File: config.mk
export PLATFORM = ihp-sg13g2
export DESIGN_NAME = aes_block_assembler
export DESIGN_NICKNAME = d
export VERILOG_FILES = /design/src/rtl/aes_block_assembler.sv
export SDC_FILE = /design/constraint.sdc
export NUM_CORES = 1
export LEC_CHECK = 0
export ABC_AREA = 1
export BUFFER_PORTS_ARGS = -buffer_cell sg13g2_buf_1
export CORE_MARGIN = 35
export CORE_UTILIZATION = 35
export CTS_CLUSTER_DIAMETER = 60
export DETAILED_ROUTE_END_ITERATION = 8
export HOLD_SLACK_MARGIN = 0.12
export SYNTH_ARGS = -nofsm -noshare
export SYNTH_HDL_FRONTEND = slang
export SYNTH_SLANG_ARGS = --single-unit
File: constraint.sdc
create_clock -name hclk -period 2.3 [get_ports hclk]
set_input_delay 0.23 -clock hclk [delete_from_list [all_inputs] [get_ports hclk]]
set_output_delay 0.23 -clock hclk [all_outputs]
set_load 0.02 [all_outputs]
File: src/rtl/aes_block_assembler.sv
// Packs 32-bit fetched words into 128-bit AES blocks behind a 2-entry output FIFO.
// Optional ASSEMBLER_BSWAP_EN byte-reverses each accepted word before it is stored.
module aes_asm_lane #(
    parameter int VEC_W = 32,
    parameter int CNT_W = 2,
    parameter int IDX   = 0
) (
    input  logic [CNT_W-1:0] wcnt,
    input  logic [VEC_W-1:0] word,
    input  logic [VEC_W-1:0] held,
    output logic [VEC_W-1:0] slot
);
    localparam logic [CNT_W-1:0] IDX_C = CNT_W'(IDX);

    // Slots past the write position are zero, which doubles as block padding.
    always_comb begin
        slot = '0;
        if (wcnt == IDX_C)
            slot = word;
        else if (wcnt > IDX_C)
            slot = held;
    end
endmodule

module aes_block_assembler #(
    parameter int NUM_LANES = 4,
    parameter int VEC_W     = 32
) (
    input  logic                       hclk,
    input  logic                       hrst,
    input  logic                       shift_en,
    input  logic [VEC_W-1:0]           shiftin,
    input  logic                       end_block,
    input  logic                       blk_ready,
    output logic [NUM_LANES*VEC_W-1:0] blk_data,
    output logic                       blk_valid,
    output logic                       blk_last,
    output logic                       fetch_en,
    output logic                       overflow
);
    localparam int                BLK_W = NUM_LANES * VEC_W;
    localparam int                CNT_W = $clog2(NUM_LANES);
    localparam logic [CNT_W-1:0]  LAST  = CNT_W'(NUM_LANES - 1);

    typedef struct packed {
        logic             last;
        logic [BLK_W-1:0] data;
    } blk_t;

    logic [CNT_W-1:0]                  wcnt;
    logic [NUM_LANES-2:0][VEC_W-1:0]   partial;
    logic [NUM_LANES-1:0][VEC_W-1:0]   asm_slots;
    logic [VEC_W-1:0]                  word_in;

    blk_t       fifo_mem [2];
    logic       wr_ptr, rd_ptr;
    logic [1:0] count, count_nxt;

    logic pop, complete, drop, push, accept_mid;

`ifdef ASSEMBLER_BSWAP_EN
    assign word_in = {<<8{shiftin}};
`else
    assign word_in = shiftin;
`endif

    // Slot i lives at packed index NUM_LANES-1-i so slot 0 lands in the MSBs.
    genvar i;
    generate
        for (i = 0; i < NUM_LANES; i++) begin : g_lane
            logic [VEC_W-1:0] held;
            if (i < NUM_LANES - 1) begin : g_held
                assign held = partial[NUM_LANES-2-i];
            end else begin : g_none
                assign held = '0;
            end
            aes_asm_lane #(.VEC_W(VEC_W), .CNT_W(CNT_W), .IDX(i)) u_lane (
                .wcnt (wcnt),
                .word (word_in),
                .held (held),
                .slot (asm_slots[NUM_LANES-1-i])
            );
        end
    endgenerate

    assign blk_valid = (count != 2'd0);
    assign blk_data  = fifo_mem[rd_ptr].data;
    assign blk_last  = fifo_mem[rd_ptr].last;

    assign pop        = blk_valid & blk_ready;
    assign complete   = shift_en & ((wcnt == LAST) | end_block);
    assign drop       = complete & (count == 2'd2) & ~pop;
    assign push       = complete & ~drop;
    assign accept_mid = shift_en & ~complete;
    assign count_nxt  = count + {1'b0, push} - {1'b0, pop};

    always_ff @(posedge hclk or negedge hrst) begin
        if (!hrst) begin
            wcnt     <= '0;
            partial  <= '0;
            wr_ptr   <= 1'b0;
            rd_ptr   <= 1'b0;
            count    <= 2'd0;
            fetch_en <= 1'b0;
            overflow <= 1'b0;
            for (int k = 0; k < 2; k++) fifo_mem[k] <= '0;
        end else begin
            if (push) begin
                fifo_mem[wr_ptr].last <= end_block;
                fifo_mem[wr_ptr].data <= asm_slots;
                wr_ptr  <= ~wr_ptr;
                wcnt    <= '0;
                partial <= '0;
            end else if (accept_mid) begin
                partial <= asm_slots[NUM_LANES-1:1];
                wcnt    <= wcnt + 1'b1;
            end
            if (pop)
                rd_ptr <= ~rd_ptr;
            // A dropped word leaves wcnt and partial untouched.
            if (drop)
                overflow <= 1'b1;
            count    <= count_nxt;
            fetch_en <= (count_nxt < 2'd2);
        end
    end
endmodule

== Yosys cells after proc, flatten, opt, wreduce, memory -nomap -nowiden ==
Cells that the tools add are included.
W data, S select, Z words.
Storage, ports and cells
  input port bits: 37
  logic and storage cells: 65
  output and inout bits: 132
  bits in registers: 362
Cells by class
  order comparisons: 7
  bitwise gates (word level): 14
  eq/ne operators: 4
  $add $sub $neg: 3
  muxes and demuxes: 20
  reduce and logical (&&, ||, !) cells: 4
Operators by type and width (count)
  $bwmux W258: 2
  $mux W129: 4
  $demux W129 S1: 2
  $mux W32: 7
  $mux W96: 2
  $mux W128: 1
  $and A1 B1 Y1: 6
  $eq A2 B2 Y1 const B: 3
  $not A1 Y1: 5
  $ge A2 B2 Y1 const B: 2
  $gt A2 B1 Y1 const B: 2
  $mux W2: 2
  $not A1 Y2: 2
  $reduce_bool A2 Y1: 2
  $add A2 B1 Y2: 1
  $add A2 B1 Y2 const B: 1
  $eq A2 B1 Y1 const B: 1
  $gt A2 B2 Y1 const B: 1
  $logic_not A2 Y1: 1
  $lt A2 B1 Y1 const B: 1
  $lt A2 B2 Y1 const B: 1
  $sub A2 B1 Y2: 1
  $logic_and A1 B1 Y1: 1
  $or A1 B1 Y1: 1

== Longest topological paths before layout ==
Gate-level depths: netlist of run 1.
  depth after elaboration: 10
  depth in mapped cells: 13
  mapped depth without buffers: 9

== Modules after synthesis ==
Synthesis of run 1 repeated with hierarchy kept, for this count alone.
Unflattened totals
  cell total of the unflattened synthesis: 1862
  area, all modules: 33305.1 µm²
Modules (own cells, without submodules)
  aes_block_assembler: times used 1, area an instance 29182.8 µm², sequential area each 17733.9 µm², cells an instance 1467
  aes_asm_lane at g_lane[0].u_lane: times used 1, area an instance 1378.9 µm², sequential area each 0.0 µm², cells an instance 140
  aes_asm_lane at g_lane[2].u_lane: times used 1, area an instance 1161.2 µm², sequential area each 0.0 µm², cells an instance 111
  aes_asm_lane at g_lane[1].u_lane: times used 1, area an instance 1101.3 µm², sequential area each 0.0 µm², cells an instance 108
  aes_asm_lane at g_lane[3].u_lane: times used 1, area an instance 480.8 µm², sequential area each 0.0 µm², cells an instance 36

== Worst setup path before layout of run 1 ==
OpenSTA, ideal clock, no wires.
  path type: reg-to-reg
  start point: register wcnt[0]
  end point: register fifo_mem[161] (netlist name)
  period minus slack after synthesis: 1.095 ns
  data required time: 2.172 ns
  setup time: 0.128 ns
  arrival time: 0.967 ns
  path buffers: 5
  path slack: 1.205 ns
  cell stages (with the launch flop): 13
  cells stage by stage: dfrbpq_1 -> buf_8 -> nand2_2 -> buf_4 -> nand2_2 -> nand2_2 -> nor2b_2 -> inv_1 -> nor2_2 -> buf_8 -> buf_8 -> buf_8 -> a21oi_1
On the way
  cells in the longest elaborated chain, start to end: 7
  elaborated cells on any way between the ends: 12
  those cells by class: 1 x order compare; 2 x eq/ne; 3 x mux; 6 x bitwise
RTL lines
  start: declaration: line 50  | logic [CNT_W-1:0] wcnt;
  start signal: assignment: line 116  | wcnt <= wcnt + 1'b1;
  $eq A2 B2 Y1: line 91  | assign complete = shift_en & ((wcnt == LAST) | end_block);
  $or A1 B1 Y1: line 91
  $and A1 B1 Y1: line 91
  $and A1 B1 Y1 (2 in a row): line 92  | assign drop = complete & (count == 2'd2) & ~pop;
  $not A1 Y1: line 93  | assign push = complete & ~drop;
  $and A1 B1 Y1: line 93
  end: declaration: line 55  | blk_t fifo_mem [2];
Several ways; a longest one is shown, not always the timed one.
A chain may end at the register's enable or synchronous reset.

== Final worst setup path of run 1 ==
  start point: register rd_ptr
  end point: output port blk_data[118]
On the way
  cells in the longest elaborated chain, start to end: 4
RTL lines
  start: declaration: line 56  | logic wr_ptr, rd_ptr;
  start signal: assignment: line 119  | rd_ptr <= ~rd_ptr;
  $not A1 Y2 (not written as such): line 87  | assign blk_data = fifo_mem[rd_ptr].data;
  $mux W129 (3 in a row)
  end: declaration: line 35  | output logic [NUM_LANES*VEC_W-1:0] blk_data,
No other way between the ends. The select of a mux whose other input is x is not followed.

==> results of run 1 <==
## Yosys cell counts, drive strengths merged
master	instances
o21ai	322
nand2	341
nand3	6
buf	122
mux2	129
a21o	1
a22oi	64
dfrbpq	362
xnor2	2
inv	108
nor2b	35
a21oi	67
nor2	71
## how the worst min path moves through the flow
| stage | start | endpoint | slack [ns] | depth (start not counted) |
|---|---|---|---|---|
| 2_1_floorplan | fifo_mem[56]$_DFFE_PN0P_ | fifo_mem[56]$_DFFE_PN0P_ | 0.27 | 2 |
| 3_3_place_gp | g_lane[1].held[24]$_DFFE_PN0P_ | g_lane[1].held[24]$_DFFE_PN0P_ | 0.28 | 2 |
| 3_5_place_dp | fifo_mem[91]$_DFFE_PN0P_ | fifo_mem[91]$_DFFE_PN0P_ | 0.28 | 2 |
| 4_1_cts | shift_en | overflow$_DFFE_PN0P_ | 0.15 | 2 |
| 5_1_grt | shift_en | overflow$_DFFE_PN0P_ | 0.15 | 2 |
| 6_report | shift_en | overflow$_DFFE_PN0P_ | 0.20 | 2 |
## flip-flops by register name, indices dropped and copies added, names as in the netlist
| name | cells |
|---|---|
| rd_ptr | 1 |
| wcnt | 2 |
| fetch_en | 1 |
| count | 2 |
| overflow | 1 |
| g_lane.held | 96 |
| fifo_mem | 258 |
| wr_ptr | 1 |
## power by group through the flow
stage               clock (uW)  sequential [uW]  combinational, uW
floorplan                    0            12100               4350
global placement             0            12200               6400
detailed placement           0            12300               6510
CTS                       6570            12200               6570
global route              6800            12400               7180
finish                    6530            12200               6370
## layer usage
layer	track usage	wire length, um	vias up
Metal5	0	0	-
Metal4	0	637	0
Metal3	0.1256	35520	129
Metal2	0.1362	31040	5917
Metal1	-	-	6489
## cells by family (layout without fill, tap and decap cells)
family,count (synthesis),in the layout
and+or+nand+nor,453,453
AOI/OAI and AO/OA,454,454
muxes,129,129
buffers and inverters,230,612
DFF,362,362
xor gates and xnor gates,2,2
## layout make-up
cell class,count,share of cell area
Sequential cell,362,0.5086
Multi-Input combinational cell,1038,0.2864
Timing Repair Buffer,425,0.09423
Clock buffer,72,0.09241
Inverter,108,0.01691
Clock inverter,7,0.001457
## metrics by stage
step                      total power (uW)    util  std cells
after global routing                 26350  0.4152       2012
after floorplan                      16430       -       1630
final                                25130  0.4152       2012
after CTS                            25360  0.4152       2012
after detailed placement             18800  0.3763       1933
after global placement               18630  0.3763       1933
==> results_tabular.tex, run 1 <==
\begin{tabular}{lr}
\hline
Metric & Value \\
\hline
\multicolumn{2}{l}{\textbf{Setup path}} \\
Crit path DAT & 1.61 ns \\
CP Capture Point & blk\_data[118] \\
CP peak stage delay & 0.36 ns \\
Required time of the critical path & 2.07 ns \\
R2R depth & 11 \\
FF-to-FF Start & wcnt[0]\$\_DFFE\_PN0P\_ \\
Worst-path maximum fanout & 8 \\
Cell type of the slowest stage on the worst timing path & dfrbpq\_1 \\
Worst path bufs/invs & 5 \\
Flop-to-flop setup slack & 0.65 ns \\
Worst-path cell chain & buf\_8, buf\_4, buf\_1, buf\_1, nand2\_1, o21ai\_1, buf\_1 \\
Start-to-end type of the worst setup path & register to output pin \\
Number of cells on the critical path & 7 \\
Cell occurring most often along the worst timing path & buf\_1 \\
Worst path top cell family by delay & buffers and inverters \\
Element type at the critical path end & output pin \\
CP startpoint kind & register \\
CP startpoint & rd\_ptr\$\_DFFE\_PN0P\_ \\
Crit Reg-Reg Endpoint & fifo\_mem[150]\$\_DFFE\_PN0P\_ \\
\multicolumn{2}{l}{\textbf{Routing}} \\
Routed WL & 67.20 mm \\
Vias post-DR & 12535 \\
Initial detailed-routing violation count & 537 \\
DRC viols & 0 \\
Post-DR wirelength/cell & 33.40 um \\
Number of search-and-repair iterations in the first detailed-routing pass & 4 \\
Vias/cell & 6.230 \\
Post-DRT Antenna Nets & 0 \\
\multicolumn{2}{l}{\textbf{Layout}} \\
Synthesis-to-layout area growth & 16.53\% \\
Multi-input gate area in the final layout & 9988 um2 \\
Total Nets Final & 2032 \\
Top library cells by usage in the layout, fill and taps aside & 395 x buf\_1, 362 x dfrbpq\_1, 338 x nand2\_1 \\
Fillers & 4974 \\
Ant diodes & 0 \\
Commonest non-fill, non-tap cell in the layout & buf\_1 \\
Fraction of layout cells with a size suffix above 1 & 0.05517 \\
Sequential standard cell area & 17730 um2 \\
Final Instance Area & 34870 um2 \\
\multicolumn{2}{l}{\textbf{Logic synthesis}} \\
Leading area contributor after synthesis & dfrbpq\_1 \\
Area fraction of the dominant cell type after synthesis & 0.5927 \\
Share of synthesized area spent on multiplexers & 0.07822 \\
Basic-gate share of the synthesized area counting and, or, nand and nor cells & 0.1130 \\
Largest family of logic cells by synthesized area & compound AO/OA/AOI/OAI gates \\
Cell count after synthesis & 1630 \\
Fraction of the mapped netlist area in compound gates & 0.1416 \\
Library cells used by synthesis & 21 \\
Number of warnings reported in the yosys synthesis log & 1 \\
Share of synthesized area occupied by flip-flops and latches & 0.5927 \\
Net count after synthesis & 1667 \\
Average instance area after synthesis & 18.36 um2 \\
Combined area of all synthesized cells & 29920 um2 \\
Count of state elements after synthesis & 362 \\
Fraction of synthesized cell area in xor and xnor cells & 0.0009702 \\
Largest cells by area after synthesis & dfrbpq\_1 59\%, o21ai\_1 9.8\%, nand2\_1 8.2\% \\
\multicolumn{2}{l}{\textbf{Clock tree}} \\
Number of buffers between clock root and the deepest sink & 3 \\
Count of buffers added by post-CTS timing repair for setup & 0 \\
H-tree depth & 3 \\
Clock latency of the later-clocked register in the worst-skew pair & 0.28 ns \\
Number of clock buffers inserted by TritonCTS & 60 \\
Sinks on Clock Net & 362 \\
Clock transition at the registers of the reported paths & 0.02 ns \\
Root buffer selected by CTS & buf\_16 \\
Number of buffers added to fix hold violations after cts & 0 \\
Clock tree from TritonCTS & done \\
Number of resized instances in the post-cts repair step & 0 \\
\multicolumn{2}{l}{\textbf{Die}} \\
Overall die area & 131300 um2 \\
Site row count & 76 \\
Chip height & 362.4 um \\
Initial Utilization & 0.3563 \\
Standard cell core area & 83980 um2 \\
Tap cell instance count & 0 \\
I/O pin count & 169 \\
Horizontal die dimension & 362.4 um \\
\multicolumn{2}{l}{\textbf{STA}} \\
Worst Max-Slew Pin Slew & 0.5995 ns \\
Setup repair after global routing missed its margin & false \\
Fin. Hold Viols & 0 \\
Final setup violation count & 0 \\
Minimum clock period & 1.841 ns \\
Setup skew after layout & 0.006641 ns \\
Max-fanout violation count & 0 \\
Worst slew margin & 0.7609 \\
Final sum of negative setup slack & 0 ns \\
Final cycle utilization of the critical path & 0.8003 \\
Worst Setup Slack, final & 0.4594 ns \\
Final slew viol count & 0 \\
Worst hold margin & 0.1968 ns \\
FMAX & 543.3 MHz \\
\multicolumn{2}{l}{\textbf{Power and ir drop}} \\
Static leakage power & 3.301 uW \\
Flop pwr share & 0.487 \\
Switching power total & 6748 uW \\
Clock network fraction of total power & 0.260 \\
IR Drop Worst-Case VDD & 14.81 mV \\
Combinational share of power & 0.253 \\
PD cells & 720.6 nW/um2 \\
Internal portion of total power & 18380 uW \\
Net switching share of the total power & 0.2685 \\
\multicolumn{2}{l}{\textbf{Placed design}} \\
Post-detail-place hpwl & 53.23 mm \\
Routability Congestion & 0.5286 \\
Placed inst area & 31600 um2 \\
Port buffer count & 168 \\
Setup slack at placement & 0.6223 ns \\
\multicolumn{2}{l}{\textbf{Global routing}} \\
Gr usage total & 0.06536 \\
Initial antenna violation count & 0 \\
Congestion Overflow GR & 0 \\
Number of global-route vias before repair & 13424 \\
Maximum number of pins on one net before global-route repair & 9 \\
Wire length of the first global-routing pass & 100.2 mm \\
\multicolumn{2}{l}{\textbf{Hold path}} \\
Worst hold-check path type & primary input to register \\
\multicolumn{2}{l}{\textbf{Status}} \\
Run status & completed \\
\multicolumn{2}{l}{\textbf{Run}} \\
Number of max-cap violations & 0 \\
\hline
\end{tabular}
No activity file was read; power rests on OpenSTA's default activity.
==> run 2: changes to the inputs <==
ABC_AREA = 0   (was 1)
clock period = 1.7 ns   (was 2.3 ns; I/O delays follow)
==> run 2 against run 1 <==
Net effect: final cell count decreased by 12%; final area up 3.7%; highest routed layer unchanged; utilization increased by 0.29 points; hold slack worse by 0.00094 ns; clock skew hardly changed; synthesized cell count fell by 14%; critical path depth grew 2; worst setup slack worse by 0.29 ns; total power grew 30%; non-clock buffer count is 25 lower; largest power group unchanged.
==> results_tabular.tex, run 2 <==
\begin{tabular}{lr}
\hline
Metric & Value \\
\hline
\multicolumn{2}{l}{\textbf{Status}} \\
Run status & completed \\
\multicolumn{2}{l}{\textbf{Logic synthesis}} \\
Net count after synthesis & 1432 \\
Most frequent cell after synthesis & mux2\_1 \\
Largest cells by area after synthesis & dfrbpq\_1 57\%, mux2\_1 26\%, nand2\_1 3.8\% \\
Count of state elements after synthesis & 362 \\
Top flip-flop cell by instance count after synthesis & dfrbpq\_1 \\
Area fraction of the dominant cell type after synthesis & 0.5720 \\
Leading post-synthesis cells by instance count & 451 x mux2\_1, 362 x dfrbpq\_1, 163 x nand2\_1 \\
Average instance area after synthesis & 22.22 um2 \\
Number of warnings reported in the yosys synthesis log & 1 \\
Combined area of all synthesized cells & 31000 um2 \\
Cell count after synthesis & 1395 \\
Share of synthesized area occupied by flip-flops and latches & 0.5720 \\
Library cells used by synthesis & 25 \\
Leading area contributor after synthesis & dfrbpq\_1 \\
\multicolumn{2}{l}{\textbf{STA}} \\
Max-fanout violation count & 0 \\
Minimum clock period & 1.530 ns \\
FMAX & 653.5 MHz \\
Worst slew margin & 0.8904 \\
Worst Setup Slack, final & 0.1697 ns \\
Final cycle utilization of the critical path & 0.9002 \\
Setup repair after global routing missed its margin & false \\
Final slew viol count & 0 \\
Worst Max-Slew Pin Slew & 0.2747 ns \\
Final sum of negative setup slack & 0 ns \\
Final setup violation count & 0 \\
Worst hold margin & 0.1958 ns \\
Setup skew after layout & 0.006751 ns \\
Fin. Hold Viols & 0 \\
\multicolumn{2}{l}{\textbf{Layout}} \\
Commonest non-fill, non-tap cell in the layout & mux2\_1 \\
Fraction of layout cells with a size suffix above 1 & 0.07870 \\
Total Nets Final & 1798 \\
Biggest register & fifo\_mem \\
Ant diodes & 0 \\
Top library cells by usage in the layout, fill and taps aside & 451 x mux2\_1, 362 x dfrbpq\_1, 336 x buf\_1 \\
Finished Core Util & 0.4182 \\
Flip-flop count of the largest register after layout & 258 \\
Synthesis-to-layout area growth & 16.65\% \\
Fillers & 5040 \\
\multicolumn{2}{l}{\textbf{Global routing}} \\
Global route hottest layer & Metal2 \\
Wire length of the first global-routing pass & 96.96 mm \\
Metal4 capacity usage during global routing & 0.001466 \\
Metal3 Track Usage GR & 0.1112 \\
Gr usage total & 0.06198 \\
Maximum number of pins on one net before global-route repair & 9 \\
Number of global-route vias before repair & 12508 \\
Metal2 track demand over resource & 0.1375 \\
Congestion Overflow GR & 0 \\
Initial antenna violation count & 0 \\
\multicolumn{2}{l}{\textbf{Placed design}} \\
Routability Congestion & 0.5151 \\
Port buffer count & 168 \\
Setup slack at placement & 0.1858 ns \\
Post-detail-place hpwl & 51.87 mm \\
\multicolumn{2}{l}{\textbf{Routing}} \\
Post-DR wirelength/cell & 36.91 um \\
Vias/cell & 6.296 \\
Routed WL & 65.66 mm \\
DRC viols & 0 \\
Post-DRT Antenna Nets & 0 \\
Initial detailed-routing violation count & 454 \\
Number of search-and-repair iterations in the first detailed-routing pass & 4 \\
Vias post-DR & 11200 \\
\multicolumn{2}{l}{\textbf{Clock tree}} \\
Number of buffers between clock root and the deepest sink & 3 \\
Sinks on Clock Net & 362 \\
Root buffer selected by CTS & buf\_16 \\
Number of clock buffers inserted by TritonCTS & 59 \\
Clock tree from TritonCTS & done \\
Count of buffers added by post-CTS timing repair for setup & 0 \\
Clock transition at the registers of the reported paths & 0.02 ns \\
Clock latency of the later-clocked register in the worst-skew pair & 0.29 ns \\
H-tree depth & 3 \\
\multicolumn{2}{l}{\textbf{Die}} \\
Tap cell instance count & 0 \\
Horizontal die dimension & 367.6 um \\
Standard cell core area & 86480 um2 \\
Chip height & 367.6 um \\
Site row count & 77 \\
Overall die area & 135100 um2 \\
Initial Utilization & 0.3585 \\
I/O pin count & 169 \\
\multicolumn{2}{l}{\textbf{Run}} \\
Number of max-cap violations & 0 \\
\multicolumn{2}{l}{\textbf{Setup path}} \\
CP startpoint kind & primary input \\
Element type at the critical path end & register \\
Crit path DAT & 1.68 ns \\
Worst-path maximum fanout & 8 \\
Required time of the critical path & 1.85 ns \\
Start-to-end type of the worst setup path & primary input to register \\
\multicolumn{2}{l}{\textbf{Power and ir drop}} \\
Static leakage power & 3.406 uW \\
PD cells & 901.0 nW/um2 \\
IR Drop Worst-Case VDD & 14.37 mV \\
\multicolumn{2}{l}{\textbf{Hold path}} \\
Worst hold-check path type & primary input to asynchronous set/reset pin \\
\hline
\end{tabular}
-- run 2: cell type report --
cell class                      instances  area (um2)  share of cell area
Timing Repair Buffer                  400        3251             0.08991
Multi-Input combinational cell        838       11430              0.3160
Clock inverter                          8       50.80            0.001405
Sequential cell                       362       17730              0.4904
Clock buffer                           71        3155             0.08725
Inverter                              100       544.3             0.01505
-- run 2: per-stage QoR --
stage / instances / total power, uW / instance area, um2
2_1_floorplan: 1395 / 21450 / 31000
3_3_place_gp: 1699 / 24030 / 32940
3_5_place_dp: 1699 / 24220 / 32940
4_1_cts: 1779 / 32910 / 36160
5_1_grt: 1779 / 33890 / 36160
6_report: 1779 / 32580 / 36160
-- run 2: per-layer routing --
layer,part of all wire,routed length [um]
Metal4,0.018,1187
Metal5,0,0
Metal2,0.48,31770
Metal3,0.50,32700
-- run 2: critical path, cell delays in order --
cell           delay (ns)
dlygate4sd3_1        0.39
buf_1                0.12
inv_1                0.08
nor3_1               0.19
buf_2                0.17
buf_1                0.19
buf_1                0.22
nand2_1              0.09
o21ai_1              0.06
-- run 2: kinds of logic (layout without fill, tap and decap cells) --
logic type	after synthesis	after routing	synth area share
compound gates	138	138	0.04068
xor+xnor	2	2	0.0009364
buf+inv	195	579	0.05935
flops	362	362	0.5720
mux	451	451	0.2640
simple gates	247	247	0.06303
-- run 2: worst paths after layout --
check                                     startpoint                              to  slack, ns  cells after the start
worst max-delay path                        shift_en  g_lane[1].held[17]$_DFFE_PN0P_       0.17                      9
worst min-delay path                            hrst       fifo_mem[176]$_DFFE_PN0P_       0.20                      1
worst max register to register   wcnt[0]$_DFFE_PN0P_  g_lane[1].held[17]$_DFFE_PN0P_       0.20                      7
worst min register to register  overflow$_DFFE_PN0P_            overflow$_DFFE_PN0P_       0.29                      1
max in group asynchronous                       hrst       fifo_mem[158]$_DFFE_PN0P_       0.86                      4
min in group hclk                          blk_ready              rd_ptr$_DFFE_PN0P_       0.20                      3
-- run 2: power breakdown --
| group | internal, uW | switching [uW] |
|---|---|---|
| combinational | 3970 | 4030 |
| sequential | 15000 | 847 |
| clock | 5950 | 2740 |
-- run 2: timing repair --
action                                  4_1_cts  5_1_grt
endpoints found under the setup margin        0        7
endpoints found under the hold margin         1        0
hold buffers                                  1        0
resized for setup                             0        2
